$ cat src/rtl/mdr_result_bcd_pkg.sv
// Shared types and constants for the MDR result-to-BCD display stage.
// DW/DIGITS must satisfy 10**DIGITS > 2**(DW-1) so the largest magnitude fits.
package mdr_result_bcd_pkg;

    localparam int DW     = 16;
    localparam int DIGITS = 5;
    localparam int BCD_W  = 4 * DIGITS;
    localparam int CNT_W  = $clog2(DW);

    typedef logic [DW-1:0]    data_t;
    typedef logic [BCD_W-1:0] bcd_t;

    localparam logic [3:0] BCD_BLANK = 4'hF;

    typedef enum logic [1:0] {
        IDLE,
        SHIFT,
        DONE
    } bcd_state_e;

    // Two's-complement magnitude; the most negative value maps to 2**(DW-1) unsigned.
    function automatic data_t magnitude(input data_t value);
        return value[DW-1] ? (~value + data_t'(1)) : value;
    endfunction

endpackage

$ cat src/rtl/mdr_result_bcd_add3.sv
// One double-dabble correction cell: a BCD digit of 5 or more gets +3 before the shift.
module bcd_add3 (
    input  logic [3:0] digit_i,
    output logic [3:0] digit_o
);

    always_comb begin
        digit_o = digit_i;
        if (digit_i >= 4'd5) begin
            digit_o = digit_i + 4'd3;
        end
    end

endmodule

$ cat src/rtl/mdr_result_bcd.sv
// Display stage: latches a signed MDR result or error and converts the magnitude
// to packed BCD one bit per clock, holding the result for the 7-segment driver.
module mdr_result_bcd
    import mdr_result_bcd_pkg::*;
(
    input  logic              clk,
    input  logic              rst,
    input  logic              i_valid,
    input  logic [DW-1:0]     i_result,
    input  logic              i_error,
    output logic              o_busy,
    output logic              o_done,
    output logic              o_sign,
    output logic [BCD_W-1:0]  o_bcd,
    output logic              o_error_disp
);

    bcd_state_e        state_q;
    logic [CNT_W-1:0]  cnt_q;
    data_t             mag_q;
    bcd_t              scratch_q;
    logic              sign_q;

    bcd_t              scratchAdj;
    bcd_t              scratch_d;

    genvar g;
    generate
        for (g = 0; g < DIGITS; g++) begin : gAdd3
            bcd_add3 uAdd3 (
                .digit_i (scratch_q[4*g +: 4]),
                .digit_o (scratchAdj[4*g +: 4])
            );
        end
    endgenerate

    assign scratch_d = {scratchAdj[BCD_W-2:0], mag_q[DW-1]};

    assign o_busy = (state_q != IDLE);

    // Outputs are loaded on the edge that enters DONE so o_done and the new values
    // appear together; DONE itself only returns to IDLE.
    always_ff @(posedge clk) begin
        if (rst) begin
            state_q      <= IDLE;
            cnt_q        <= '0;
            mag_q        <= '0;
            scratch_q    <= '0;
            sign_q       <= 1'b0;
            o_done       <= 1'b0;
            o_sign       <= 1'b0;
            o_bcd        <= '0;
            o_error_disp <= 1'b0;
        end else begin
            o_done <= 1'b0;
            case (state_q)
                IDLE: begin
                    if (i_valid) begin
                        if (i_error) begin
                            o_bcd        <= {DIGITS{BCD_BLANK}};
                            o_sign       <= 1'b0;
                            o_error_disp <= 1'b1;
                            o_done       <= 1'b1;
                            state_q      <= DONE;
                        end else begin
                            sign_q    <= i_result[DW-1];
                            mag_q     <= magnitude(i_result);
                            scratch_q <= '0;
                            cnt_q     <= '0;
                            state_q   <= SHIFT;
                        end
                    end
                end
                SHIFT: begin
                    scratch_q <= scratch_d;
                    mag_q     <= {mag_q[DW-2:0], 1'b0};
                    cnt_q     <= cnt_q + CNT_W'(1);
                    if (cnt_q == CNT_W'(DW - 1)) begin
                        // A zero magnitude never shows a minus sign.
                        o_bcd        <= scratch_d;
                        o_sign       <= sign_q & (scratch_d != '0);
                        o_error_disp <= 1'b0;
                        o_done       <= 1'b1;
                        state_q      <= DONE;
                    end
                end
                DONE: begin
                    state_q <= IDLE;
                end
                default: begin
                    state_q <= IDLE;
                end
            endcase
        end
    end

endmodule

$ cat config.mk
export PLATFORM = asap7
export DESIGN_NAME = mdr_result_bcd
export DESIGN_NICKNAME = d
export VERILOG_FILES = /design/src/rtl/mdr_result_bcd_pkg.sv /design/src/rtl/mdr_result_bcd_add3.sv /design/src/rtl/mdr_result_bcd.sv
export SDC_FILE = /design/constraint.sdc
export NUM_CORES = 1
export LEC_CHECK = 0
export BUFFER_PORTS_ARGS = -buffer_cell BUFx4_ASAP7_75t_R
export CELL_PAD_IN_SITES_DETAIL_PLACEMENT = 1
export CELL_PAD_IN_SITES_GLOBAL_PLACEMENT = 1
export CORE_MARGIN = 1
export CORE_UTILIZATION = 47
export CORNER = TC
export DETAILED_ROUTE_END_ITERATION = 10
export GPL_ROUTABILITY_DRIVEN = 0
export PLACE_DENSITY = 0.79
export SYNTH_ARGS = -nofsm -noshare
export SYNTH_HDL_FRONTEND = slang
export SYNTH_SLANG_ARGS = --single-unit
$ cat constraint.sdc
# times in ps, capacitances in fF
create_clock -name clk -period 306 [get_ports clk]
set_input_delay 15.3 -clock clk [delete_from_list [all_inputs] [get_ports clk]]
set_output_delay 15.3 -clock clk [all_outputs]
set_load 2 [all_outputs]
$ cat asap7_excerpts/config.mk
# From asap7/config.mk (excerpt)
# A value set with ?= is a default, which the design's own settings replace.
export DONT_USE_CELLS          = *x1p*_ASAP7* *xp*_ASAP7*
export DONT_USE_CELLS          += SDF* ICG*
export MIN_ROUTING_LAYER       ?= M2
export MIN_CLK_ROUTING_LAYER   ?= M4
export MAX_ROUTING_LAYER       ?= M7
$ cat asap7_excerpts/tech.lef
# From asap7/lef/asap7_tech_1x_201209.lef (excerpt)
LAYER M1
  TYPE ROUTING ;
  DIRECTION VERTICAL ;
  PITCH 0.036 ;
  WIDTH 0.018 ;
END M1
LAYER M2
  TYPE ROUTING ;
  DIRECTION HORIZONTAL ;
  WIDTH 0.018 ;
  PITCH 0.045 0.036 ;
END M2
LAYER M3
  TYPE ROUTING ;
  DIRECTION VERTICAL ;
  PITCH 0.036 ;
  WIDTH 0.018 ;
END M3
LAYER M4
  TYPE ROUTING ;
  DIRECTION HORIZONTAL ;
  PITCH 0.048 ;
  WIDTH 0.024 ;
END M4
LAYER M5
  TYPE ROUTING ;
  DIRECTION VERTICAL ;
  PITCH 0.048 ;
  WIDTH 0.024 ;
END M5
LAYER M6
  TYPE ROUTING ;
  DIRECTION HORIZONTAL ;
  PITCH 0.064 ;
  WIDTH 0.032 ;
END M6
LAYER M7
  TYPE ROUTING ;
  DIRECTION VERTICAL ;
  PITCH 0.064 ;
  WIDTH 0.032 ;
  TYPE ROUTING ;
  DIRECTION VERTICAL ;
END M7
# From asap7/lef/asap7sc7p5t_28_R_1x_220121a.lef (excerpt)
SITE asap7sc7p5t
  CLASS CORE ;
  SIZE 0.054 BY 0.270 ;
END asap7sc7p5t
$ cat asap7_excerpts/setRC.tcl
# From asap7/setRC.tcl (excerpt)
# Resistance in kohm and capacitance in fF, per um of wire. Final timing uses extracted values instead.
set_layer_rc -layer M2 -resistance 4.62311E-02 -capacitance 1.84542E-01
set_layer_rc -layer M3 -resistance 3.63251E-02 -capacitance 1.53955E-01
set_layer_rc -layer M4 -resistance 2.03083E-02 -capacitance 1.89434E-01
set_layer_rc -layer M5 -resistance 1.93005E-02 -capacitance 1.71593E-01
set_layer_rc -layer M6 -resistance 1.18619E-02 -capacitance 1.76146E-01
set_layer_rc -layer M7 -resistance 1.25311E-02 -capacitance 1.47030E-01
set_wire_rc -signal -resistance 3.23151E-02 -capacitance 1.73323E-01
set_wire_rc -clock -resistance 5.13971E-02 -capacitance 1.44549E-01
$ cat asap7_excerpts/cells.lib
/* An excerpt, not the whole library; the values are those that the flow read. It holds, for a
   selection of cell families, the type with the most instances after synthesis of the first run.
   Some cells of the worst setup path after layout of the first run are included. Some of that
   path's arcs have their delay table, in full. Units and nominal conditions, the same in each file,
   are given once. Everything else is left out. */
/* asap7/lib/NLDM/asap7sc7p5t_INVBUF_RVT_TT_nldm_220122.lib.gz */
library (asap7sc7p5t_INVBUF_RVT_TT_nldm_211120) {
  delay_model : table_lookup;
  capacitive_load_unit (1,ff);
  leakage_power_unit : "1pW";
  time_unit : "1ps";
  voltage_unit : "1V";
  input_threshold_pct_fall : 50;
  input_threshold_pct_rise : 50;
  nom_temperature : 25;
  nom_voltage : 0.7;
  output_threshold_pct_fall : 50;
  output_threshold_pct_rise : 50;
  slew_lower_threshold_pct_fall : 10;
  slew_lower_threshold_pct_rise : 10;
  slew_upper_threshold_pct_fall : 90;
  slew_upper_threshold_pct_rise : 90;
  operating_conditions (PVT_0P7V_25C) {
    process : 1;
    temperature : 25;
    voltage : 0.7;
  }
  lu_table_template (delay_template_7x7_x1) {
    variable_1 : input_net_transition;
    variable_2 : total_output_net_capacitance;
  }
  cell (BUFx2_ASAP7_75t_R) {
    area : 0.0729;
    pin (Y) {
      direction : output;
      function : "A";
      max_capacitance : 92.16;
      timing () {
        related_pin : "A";
        timing_sense : positive_unate;
        timing_type : combinational;
        cell_rise (delay_template_7x7_x1) {
          index_1 ("5, 10, 20, 40, 80, 160, 320");
          index_2 ("1.44, 2.88, 5.76, 11.52, 23.04, 46.08, 92.16");
          values ( \
            "17.1391, 20.4947, 26.5415, 38.1179, 60.9729, 106.576, 197.685", \
            "18.9382, 22.2233, 28.3809, 39.8884, 62.7182, 108.327, 199.436", \
            "22.2077, 25.515, 31.5351, 43.0399, 65.9169, 111.526, 202.637", \
            "27.6291, 31.04, 37.1229, 48.6769, 71.4952, 117.088, 208.215", \
            "34.9755, 38.488, 44.615, 56.2311, 79.1033, 124.755, 215.846", \
            "44.65, 48.4698, 54.6971, 66.3408, 89.2373, 135.164, 226.117", \
            "56.8816, 61.3067, 67.9985, 79.7046, 102.412, 148.057, 239.265" \
          );
        }
      }
    }
    pin (A) {
      direction : input;
      capacitance : 0.534279;
      rise_capacitance : 0.534279;
      fall_capacitance : 0.53423;
    }
  }
  cell (INVx1_ASAP7_75t_R) {
    area : 0.04374;
    leakage_power () {
      value : 51.1588;
    }
    pin (Y) {
      direction : output;
      function : "!A";
      max_capacitance : 46.08;
    }
    pin (A) {
      direction : input;
      capacitance : 0.619928;
      rise_capacitance : 0.619928;
      fall_capacitance : 0.619647;
    }
  }
}
/* asap7/lib/NLDM/asap7sc7p5t_SEQ_RVT_TT_nldm_220123.lib */
library (asap7sc7p5t_SEQ_RVT_TT_nldm_220123) {
  lu_table_template (delay_template_7x7) {
    variable_1 : input_net_transition;
    variable_2 : total_output_net_capacitance;
  }
  cell (DFFHQNx1_ASAP7_75t_R) {
    area : 0.2916;
    leakage_power () {
      value : 229.737;
    }
    pin (QN) {
      direction : output;
      function : "IQN";
      max_capacitance : 46.08;
      timing () {
        related_pin : "CLK";
        timing_sense : non_unate;
        timing_type : rising_edge;
        cell_rise (delay_template_7x7) {
          index_1 ("5, 10, 20, 40, 80, 160, 320");
          index_2 ("0.72, 1.44, 2.88, 5.76, 11.52, 23.04, 46.08");
          values ( \
            "46.8856, 51.7585, 59.6949, 73.0025, 96.6372, 142.289, 233.065", \
            "48.6113, 53.4897, 61.4278, 74.7336, 98.3684, 144.016, 234.801", \
            "51.8696, 56.7494, 64.6866, 77.9935, 101.628, 147.28, 238.056", \
            "57.2704, 62.1524, 70.0953, 83.3979, 107.046, 152.682, 243.462", \
            "64.7174, 69.5804, 77.5282, 90.8352, 114.478, 160.117, 250.894", \
            "74.8327, 79.7006, 87.6505, 100.964, 124.6, 170.263, 261.046", \
            "88.0252, 92.9301, 100.866, 114.184, 137.832, 183.475, 274.383" \
          );
        }
      }
    }
    pin (CLK) {
      direction : input;
      capacitance : 0.474736;
      rise_capacitance : 0.474467;
      fall_capacitance : 0.474736;
    }
    pin (D) {
      direction : input;
      capacitance : 0.558822;
      rise_capacitance : 0.558822;
      fall_capacitance : 0.555706;
    }
    ff (IQN,IQNN) {
      clocked_on : "CLK";
      next_state : "!D";
    }
  }
}
/* asap7/lib/NLDM/asap7sc7p5t_SIMPLE_RVT_TT_nldm_211120.lib.gz */
library (asap7sc7p5t_SIMPLE_RVT_TT_nldm_211120) {
  lu_table_template (delay_template_7x7_x1) {
    variable_1 : input_net_transition;
    variable_2 : total_output_net_capacitance;
  }
  cell (AND2x2_ASAP7_75t_R) {
    area : 0.08748;
    leakage_power () {
      value : 149.786;
    }
    pin (Y) {
      direction : output;
      function : "(A * B)";
      max_capacitance : 92.16;
    }
    pin (A) {
      direction : input;
      capacitance : 0.483326;
      rise_capacitance : 0.483326;
      fall_capacitance : 0.470103;
    }
    pin (B) {
      direction : input;
      capacitance : 0.526322;
      rise_capacitance : 0.526025;
      fall_capacitance : 0.526322;
    }
  }
  cell (OR3x1_ASAP7_75t_R) {
    area : 0.08748;
    pin (Y) {
      direction : output;
      function : "(A) + (B) + (C)";
      max_capacitance : 46.08;
      timing () {
        related_pin : "C";
        timing_sense : positive_unate;
        timing_type : combinational;
        cell_fall (delay_template_7x7_x1) {
          index_1 ("5, 10, 20, 40, 80, 160, 320");
          index_2 ("0.72, 1.44, 2.88, 5.76, 11.52, 23.04, 46.08");
          values ( \
            "27.9606, 31.5357, 37.4773, 47.77, 66.8839, 104.335, 178.991", \
            "29.074, 32.6708, 38.621, 48.8835, 68.0187, 105.477, 180.134", \
            "31.1625, 34.7543, 40.6799, 50.9759, 70.111, 107.56, 182.219", \
            "34.8504, 38.4776, 44.4442, 54.7112, 73.8859, 111.315, 185.969", \
            "40.131, 43.9123, 50.0861, 60.5315, 79.814, 117.305, 191.944", \
            "47.9471, 51.9898, 58.5046, 69.3361, 88.8213, 126.511, 201.259", \
            "60.1479, 64.6324, 71.6151, 82.9485, 102.859, 140.383, 215.225" \
          );
        }
      }
    }
    pin (A) {
      direction : input;
      capacitance : 0.591509;
      rise_capacitance : 0.591509;
      fall_capacitance : 0.589412;
    }
    pin (B) {
      direction : input;
      capacitance : 0.553062;
      rise_capacitance : 0.541743;
      fall_capacitance : 0.553062;
    }
    pin (C) {
      direction : input;
      capacitance : 0.553348;
      rise_capacitance : 0.540973;
      fall_capacitance : 0.553348;
    }
  }
}
; ---- Cells and area after synthesis of the first run, for the excerpt's cell types
[synth_cell_usage]
columns = cell, count, area_um2
row1 = DFFHQNx1, 66, 19.246
row2 = INVx1, 44, 1.925
row3 = AND2x2, 31, 2.712
row4 = BUFx2, 24, 1.750
row5 = OR3x1, 10, 0.875
row6 = other types (27), 210, 25.369
row7 = total, 385, 51.876

; ---- Slew, load and delay along the final worst setup path of the first run
; With extracted wires. A load is pins plus wire; the timer also models wire resistance, so a delay can differ from the table's value at that load.
[layout_path_start]
kind = reg-to-reg
launch_clock_arrival_ps = 61.1
[layout_path_arcs]
columns = cell, pins, edge_in_out, wire_delay_in_ps, input_transition_ps, load_fF, cell_delay_ps, t_out_ps
row1 = DFFHQNx1, CLK -> QN, rise -> rise, 0.0, 29.3, 4.25, 73.4, 134.5
row2 = NAND2x1, B -> Y, rise -> fall, 0.3, 50.0, 2.19, 21.4, 156.2
row3 = OR3x1, C -> Y, fall -> fall, 0.3, 26.5, 12.90, 74.2, 230.8
row4 = OR2x2, B -> Y, fall -> fall, 2.7, 98.8, 4.81, 51.9, 285.4
row5 = OAI22x1, B2 -> Y, fall -> rise, 0.4, 25.7, 0.70, 18.2, 304.0
row6 = BUFx2, A -> Y, rise -> rise, 0.1, 24.9, 0.68, 21.8, 325.8
[layout_capture]
arrival_ps = 325.9
required_ps = 355.5
slack_ps = 29.7

==> impl_metrics.py, run 1 <==
metrics = {
    "synthesis": {
        "yosys_warnings": 1,
        "synth_cell_types": 32,
        "ys_top_cells_by_area": "DFFHQNx1 37%, OAI22x1 7.3%, AOI211x1 7.1%, AND2x2 5.2%, OA21x2 4.5%",
        "syn_inst": 385,
        "synth_top_area_share_pct": 37.1,
        "syn_avg_cell_area_sq_um": 0.135,
        "synthDominantAreaCellType": "DFFHQNx1",
        "seq_area_frac_synth_pct": 37.1,
        "syn_nets": 405,
        "netlist_area_sq_um": 51.9,
        "ys_ff_latch": 66,
    },
    "place": {
        "port_buffers": 43,
        "placed_cells": 485,
        "dpl_cell_area_sq_um": 57.1,
        "hpwl_microns": 706,
    },
    "floorplanning": {
        "rows": 38,
        "die_height_microns": 12.5,
        "coreArea_sq_um": 107,
        "die_x_microns": 12.5,
        "start_util_pct": 48.3,
        "io-pin-count": 44,
        "die_area_sq_um": 156,
    },
    "cts": {
        "h-tree-depth": 3,
        "cts_root_buf": "BUFx2",
        "postCtsSetupRepairBufs": 0,
        "cts_tree": "done",
        "post_cts_resized": 0,
        "cts_buffers": 9,
        "clockBufferDepth": 2,
        "clk_pin_slew_ps": 29,
        "insertion_delay_ps": 62,
        "cts_sinks": 66,
    },
    "detailed_routing": {
        "m2_length_microns": 387,
        "maxUsedRoutingLayer": "M5",
        "num_vias": 3551,
        "drtIter0Drc": 113,
        "antenna_left": 0,
        "viasPerCell": 6.94,
        "post-route-drc-count": 0,
        "wl_m3_microns": 504,
        "drtPass1Iterations": 3,
        "wl_per_cell_microns": 1.94,
        "wl_microns": 991,
        "m4WireLength_microns": 77,
    },
    "status": {
        "outcome": "finished clean",
    },
    "global_routing": {
        "grt_pass1_vias": 3412,
        "grt_max_degree": 25,
        "grt_overflow": 0,
        "grt_pass1_wl_microns": 1620,
        "track_usage_pct": 8.20,
    },
    "finish": {
        "diodes": 0,
        "seq_area_sq_um": 19.2,
        "multi_input_comb_area_sq_um": 28.5,
        "drive_gt1_share_pct": 38.3,
        "fin_cells": 512,
        "syn_to_final_growth_pct": 14.1,
        "nFillCells": 735,
        "num-nets-final": 454,
        "design_area_sq_um": 59.2,
    },
    "power_and_ir_drop": {
        "total_power_w": 0.000506,
        "ir_worst_vdd_v": 0.00326,
        "power.leakage_nw": 53.2,
        "power_density_nw_per_um2": 8550,
    },
    "timing": {
        "setup_viol": 0,
        "tightest_slew_ps": 123,
        "maxSlewViolCount": 0,
        "min_period_ps": 276,
        "slew_headroom_pct": 61.5,
        "tns_ps": 0,
        "clock.fmax_mhz": 3620,
        "rsz0062_at_grt": "false",
        "hold_violations": 0,
        "fin_hold_ws_ps": 5.09,
        "clock_skew_ps": 4.90,
        "period_share_pct": 90.3,
    },
    "setup_path": {
        "critPathLaunchType": "flip-flop",
        "end_kind": "flip-flop",
        "criticalPathCategory": "flip-flop to flip-flop",
        "path_max_fanout": 15,
        "worstPathRequired_ps": 356,
        "cp.arrival_ps": 326,
    },
    "min_path": {
        "hp-class": "input port to flip-flop",
    },
    "run": {
        "maxCapViolCount": 0,
    },
}
-- routing by layer --
metal  track usage (%)  vias to the layer above
M7                   0                        -
M6                   0                        0
M5                2.23                        0
M4                3.15                       19
M3                17.1                      144
M2                17.4                     1950
M1                   -                     1438
-- flip-flops by register name (all words and copies together) (netlist names) --
name / count
o_error_disp: 1
cnt_q: 4
o_sign: 1
mag_q: 16
state_q: 2
sign_q: 1
o_done: 1
scratch_q: 20
o_bcd: 20
-- stage by stage --
stage	setup WS, ps	util [%]
global placement	42.6	53.2
global route	22.1	55.1
CTS	32.0	55.0
floorplan	53.2	-
finish	29.7	55.1
detailed placement	40.5	53.2
-- cells by family after synthesis --
group                     synth area share, %
xor gates and xnor gates                 5.34
and+or+nand+nor                          20.5
AOI/OAI and AO/OA                        29.1
DFF                                      37.1
buffers and inverters                    7.93
-- placed cells by master (no fill, tap or decap), types with 3 or more instances in the layout --
cell	count
OAI21x1	3
OA21x2	23
DFFHQNx1	66
BUFx3	8
AND3x1	25
OA222x2	6
XNOR2x2	13
BUFx2	25
XNOR2x1	3
OA211x2	5
AO221x1	4
AND2x2	31
OR4x1	3
AND4x1	5
BUFx4	43
AOI21x1	7
NAND3x1	3
OA22x2	3
OR3x1	10
AO21x1	17
OR2x2	4
NAND2x1	15
OAI22x1	26
NOR2x1	13
INVx1	44
AOI211x1	21
-- critical path: stages, from the launching register on --
cell      delay [ps]
DFFHQNx1          73
NAND2x1           21
OR3x1             74
OR2x2             52
OAI22x1           18
BUFx2             22
-- path summary, 6_finish.rpt --
kind	slack (ps)	from	end	cells past startpoint
min	5	i_result[11]	mag_q[11]	4
max	30	state_q[1]	mag_q[8]	5
max reg2reg	30	state_q[1]	mag_q[8]	5
min reg2reg	61	o_bcd[19]	o_bcd[19]	1
-- area by class of cell --
cell class / count / share of cell area (%)
clock buffers: 13 / 1.75
inverters: 44 / 3.25
multi-input cells: 247 / 48.2
flip-flops and latches: 66 / 32.5
well taps: 76 / 3.74
repair buffers: 66 / 10.6
-- timing repair --
item,CTS,global route
setup endpoints to repair,0,0
hold buffers,13,1
hold endpoints to repair,23,1
-- report_power, final --
group | switching [W] | leakage (nW) | internal, W
combinational | 0.0000494 | 37.5 | 0.0000510
sequential | 0.00000747 | 14.7 | 0.000269
clock | 0.0000810 | 1.02 | 0.0000476
-- cells in the mapped netlist --
cell	n
INVx1	44
OR4x1	3
NAND2x1	15
XNOR2x1	3
BUFx2	24
AND3x1	25
AO21x1	17
AND2x4	1
OA222x2	6
AND5x1	2
BUFx6f	1
NAND2x2	1
OA21x2	23
AOI211x1	21
AND4x1	5
DFFHQNx1	66
OR2x2	4
OR3x1	10
AND2x2	31
OA22x2	3
AO221x1	4
XOR2x2	1
OA211x2	5
OAI22x1	26
OR5x1	2
BUFx3	1
BUFx4	2
NAND3x1	3
XNOR2x2	13
NOR2x1	13
OAI21x1	3
AOI21x1	7
(Power assumes the default switching activity.)
==> inputs of run 2 (changes only) <==
Settings changed: GPL_TIMING_DRIVEN set to 0.
==> run 2 against run 1 <==
Net effect: non-clock buffer count up 24; count of clock-buffer cells in the layout increased by 3; clock skew rose by 0.89 ps; setup slack got worse by 21 ps; critical path depth is 3 higher; global-route usage grew 0.61 points; die area stayed put; total power rose by 9.0%; critical endpoint is now mag_q[9]; largest power group unchanged.
==> impl_metrics.py, run 2 (same netlist as run 1, synthesis figures left out) <==
metrics = {
    "detailed_routing": {
        "viasPerCell": 6.78,
        "drtIter0Drc": 62,
        "wl_per_cell_microns": 1.96,
        "num_vias": 3657,
        "drtPass1Iterations": 3,
        "wl_microns": 1060,
        "antenna_left": 0,
        "post-route-drc-count": 0,
    },
    "timing": {
        "rsz0062_at_grt": "false",
        "tightest_slew_ps": 75.1,
        "clock_skew_ps": 5.80,
        "tns_ps": 0,
        "period_share_pct": 97.1,
        "slew_headroom_pct": 76.5,
        "setup_viol": 0,
        "hold_violations": 0,
        "fin_hold_ws_ps": 5.33,
        "maxSlewViolCount": 0,
        "clock.fmax_mhz": 3360,
        "min_period_ps": 297,
    },
    "setup_path": {
        "worstPathRequired_ps": 358,
        "end_kind": "flip-flop",
        "ff2ff_path_depth": 8,
        "startpoint": "state_q[0]",
        "timing.rr.start": "state_q[0]",
        "path_max_fanout": 10,
        "critPathLaunchType": "flip-flop",
        "cp.arrival_ps": 349,
        "criticalPathCategory": "flip-flop to flip-flop",
    },
    "cts": {
        "h-tree-depth": 3,
        "cts_tree": "done",
        "postCtsHoldBufs": 17,
        "clk_pin_slew_ps": 33,
        "cts_root_buf": "BUFx2",
        "clockBufferDepth": 2,
        "cts_buffers": 9,
        "cts_sinks": 66,
        "insertion_delay_ps": 64,
        "postCtsSetupRepairBufs": 0,
        "post_cts_resized": 0,
    },
    "finish": {
        "mostFrequentLayoutCells": "66 x DFFHQNx1, 54 x BUFx2, 45 x BUFx4",
        "diodes": 0,
        "drive_gt1_share_pct": 41.9,
        "top_regs": "o_bcd x20, scratch_q x20, mag_q x16",
        "syn_to_final_growth_pct": 18.4,
        "final_common_cell": "DFFHQNx1",
        "num-nets-final": 478,
        "nFillCells": 788,
    },
    "run": {
        "maxCapViolCount": 0,
    },
    "global_routing": {
        "grt_use_m3_pct": 19.0,
        "use_m4_pct": 2.11,
        "track_usage_pct": 8.81,
        "grt_pass1_wl_microns": 1730,
        "grt_pass1_vias": 3642,
        "grt_max_degree": 11,
        "grtUsagem2_pct": 18.6,
        "grt-busiest-layer": "M3",
        "grt_overflow": 0,
    },
    "power_and_ir_drop": {
        "ir_worst_vdd_v": 0.00374,
        "power.leakage_nw": 56.2,
        "power_density_nw_per_um2": 8980,
    },
    "min_path": {
        "holdPathStages": 4,
        "hp-start": "i_result[6]",
        "hp-class": "input port to flip-flop",
    },
    "floorplanning": {
        "die_area_sq_um": 156,
        "io-pin-count": 44,
        "coreArea_sq_um": 107,
        "die_x_microns": 12.5,
        "rows": 38,
        "start_util_pct": 48.3,
        "die_height_microns": 12.5,
    },
    "place": {
        "port_buffers": 43,
        "hpwl_microns": 776,
    },
    "status": {
        "outcome": "finished clean",
    },
}
-- run 2: final timing paths --
kind	end	slack (ps)
min	mag_q[6]	5
max	mag_q[9]	9
max reg2reg	mag_q[9]	9
min reg2reg	o_bcd[19]	60
-- run 2: power by group --
part | leakage, nW | internal (W) | switching (W)
Sequential | 14.7 | 0.000269 | 0.00000742
Clock | 1.77 | 0.0000805 | 0.0000896
Combinational | 39.8 | 0.0000534 | 0.0000513
-- run 2: final cells by class --
cell class                      count  area, sq um  share of cell area (%)
Clock buffer                       16         1.56                    2.54
Sequential cell                    66         19.2                    31.3
Timing Repair Buffer               62         5.77                    9.40
Tap cell                           76         2.22                    3.61
Inverter                           44         1.92                    3.13
Multi-Input combinational cell    247         28.5                    46.4
Buffer                             28         2.19                    3.56
-- run 2: metal layers --
metal  wire length, microns  up-vias  share of wire (%)
M7                        0        -                  0
M6                        0        0                  0
M5                       28        2                2.6
M4                       63       28                5.9
M3                      546      136                 52
M2                      420     2002                 40
M1                        -     1489                  -
-- run 2: stage by stage --
step           instances  cell area (sq um)  utilization, %  setup WS [ps]  total power [W]
2_1_floorplan        385               51.9               -           53.2         0.000359
6_report             539               61.4            57.1           8.80         0.000552
3_5_place_dp         504               58.5            54.4           27.6         0.000389
3_3_place_gp         504               58.5            54.4           26.9         0.000388
5_1_grt              539               61.4            57.1          0.812         0.000567
4_1_cts              537               61.3            57.0           12.5         0.000554
-- run 2: worst max-delay path, stage by stage (launching register included) --
cell	delay [ps]
DFFHQNx1	62
INVx1	18
AND2x2	35
OR2x2	28
BUFx2	28
BUFx2	38
OA22x2	34
OAI22x1	14
BUFx2	23
==> inputs of run 3 (changes only) <==
Settings changed: REMOVE_ABC_BUFFERS set to 1.
==> run 3 against run 2 <==
Net effect: critical path depth is 2 lower; total power is 3.7% lower; combinational power is 4% lower; sequential cell count stayed put; largest power group unchanged.
==> impl_metrics.py, run 3 (same netlist as run 1, synthesis figures left out) <==
metrics = {
    "status": {
        "outcome": "finished clean",
    },
    "setup_path": {
        "cp.arrival_ps": 340,
        "critPathBufInv": 1,
        "cp_cell_sequence": "NAND2x1, OR3x2, INVx1, OR3x1, AND5x1, AOI211x1",
        "cp_top_family": "simple AND/OR/NAND/NOR gates",
        "criticalPathCategory": "flip-flop to flip-flop",
        "path_max_fanout": 21,
        "worstPathRequired_ps": 364,
        "critPathLaunchType": "flip-flop",
        "crit_slowest_cell": "DFFHQNx2",
        "critical-path-max-stage-delay_ps": 75,
        "end_kind": "flip-flop",
    },
    "finish": {
        "drive_gt1_share_pct": 39.1,
        "diodes": 0,
        "mostFrequentLayoutCells": "65 x DFFHQNx1, 44 x INVx1, 43 x BUFx4",
        "nFillCells": 746,
        "syn_to_final_growth_pct": 15.1,
        "num-nets-final": 453,
        "fin_cells": 513,
        "final_common_cell": "DFFHQNx1",
        "top_regs": "o_bcd x20, scratch_q x20, mag_q x16",
    },
    "run": {
        "maxCapViolCount": 0,
    },
    "place": {
        "placed_cells": 479,
        "port_buffers": 43,
        "dp_slack_ps": -54.1,
        "hpwl_microns": 669,
    },
    "detailed_routing": {
        "wl_m3_microns": 516,
        "wl_per_cell_microns": 1.91,
        "wl_microns": 981,
        "antenna_left": 0,
        "m4WireLength_microns": 58,
        "num_vias": 3586,
        "drtIter0Drc": 66,
        "m2_length_microns": 377,
        "post-route-drc-count": 0,
        "viasPerCell": 6.99,
        "drtPass1Iterations": 4,
    },
    "global_routing": {
        "grt_max_degree": 41,
        "grt_pass1_vias": 3494,
        "track_usage_pct": 8.09,
        "grt_overflow": 0,
        "grt_pass1_wl_microns": 1620,
    },
    "timing": {
        "setup_slack_ps": 24.0,
        "min_period_ps": 282,
        "rsz0062_at_grt": "false",
        "maxSlewViolCount": 0,
        "period_share_pct": 92.1,
        "tightest_slew_ps": 186,
        "clock.fmax_mhz": 3550,
        "hold_violations": 0,
        "slew_headroom_pct": 42.0,
        "clock_skew_ps": 6.05,
        "setup_viol": 0,
    },
    "power_and_ir_drop": {
        "power_density_nw_per_um2": 8900,
        "ir_worst_vdd_v": 0.00347,
        "power.leakage_nw": 53.9,
    },
    "cts": {
        "cts_root_buf": "BUFx2",
        "clockBufferDepth": 2,
        "cts_tree": "done",
        "cts_buffers": 9,
        "insertion_delay_ps": 64,
        "h-tree-depth": 3,
        "postCtsSetupRepairBufs": 0,
        "cts_sinks": 66,
        "clk_pin_slew_ps": 33,
    },
    "floorplanning": {
        "rows": 38,
        "die_height_microns": 12.5,
        "io-pin-count": 44,
        "coreArea_sq_um": 107,
        "die_area_sq_um": 156,
        "start_util_pct": 48.3,
        "die_x_microns": 12.5,
    },
    "min_path": {
        "hp-class": "input port to flip-flop",
    },
}
-- run 3: area by class of cell --
class                   instances  area, sq um  share of cell area (%)
multi-input cells             248         28.8                    48.2
flip-flops and latches         66         19.3                    32.3
repair buffers                 64         6.20                    10.4
well taps                      76         2.22                    3.71
inverters                      44         1.92                    3.22
clock buffers                  14         1.28                    2.15
clock inverters                 1       0.0729                   0.122
-- run 3: power by group --
part | switching [W] | total [W] | internal (W)
Sequential | 0.00000740 | 0.000277 | 0.000269
Combinational | 0.0000499 | 0.000101 | 0.0000513
Clock | 0.0000882 | 0.000153 | 0.0000651
-- run 3: worst paths after layout --
check                                start        end  slack [ps]  cells past startpoint
worst max-delay path            state_q[1]     o_sign          24                      6
worst min-delay path                   rst   o_bcd[8]           4                      2
worst max register to register  state_q[1]     o_sign          24                      6
worst min register to register   o_bcd[19]  o_bcd[19]          59                      1
-- run 3: metal layers --
| metal | global-route usage (%) | part of all wire, % | up-vias |
|---|---|---|---|
| M1 | - | - | 1438 |
| M2 | 16.2 | 38 | 1999 |
| M3 | 17.6 | 53 | 120 |
| M4 | 2.34 | 5.9 | 29 |
| M5 | 3.07 | 3.0 | 0 |
| M6 | 0 | 0 | 0 |
| M7 | 0 | 0 | - |
-- run 3: per-stage QoR --
step / setup TNS [ps] / utilization [%] / hold WS (ps) / cell area, sq um / total power (W)
4_1_cts: 0 / 55.3 / 2.83 / 59.4 / 0.000533
6_report: 0 / 55.6 / 3.91 / 59.7 / 0.000531
3_3_place_gp: -5877 / 52.4 / 49.8 / 56.3 / 0.000381
3_5_place_dp: -86.8 / 52.8 / 50.1 / 56.8 / 0.000385
2_1_floorplan: -2963 / - / 10.0 / 49.7 / 0.000351
5_1_grt: 0 / 55.6 / 0.0733 / 59.7 / 0.000548
-- run 3: timing repair --
action / CTS / global route
hold buffers: 15 / 3
gates cloned: 0 / 1
pin swaps: 0 / 1
hold endpoints to repair: 9 / 3
endpoints found under the setup margin: 26 / 1
gates resized for setup: 4 / 1
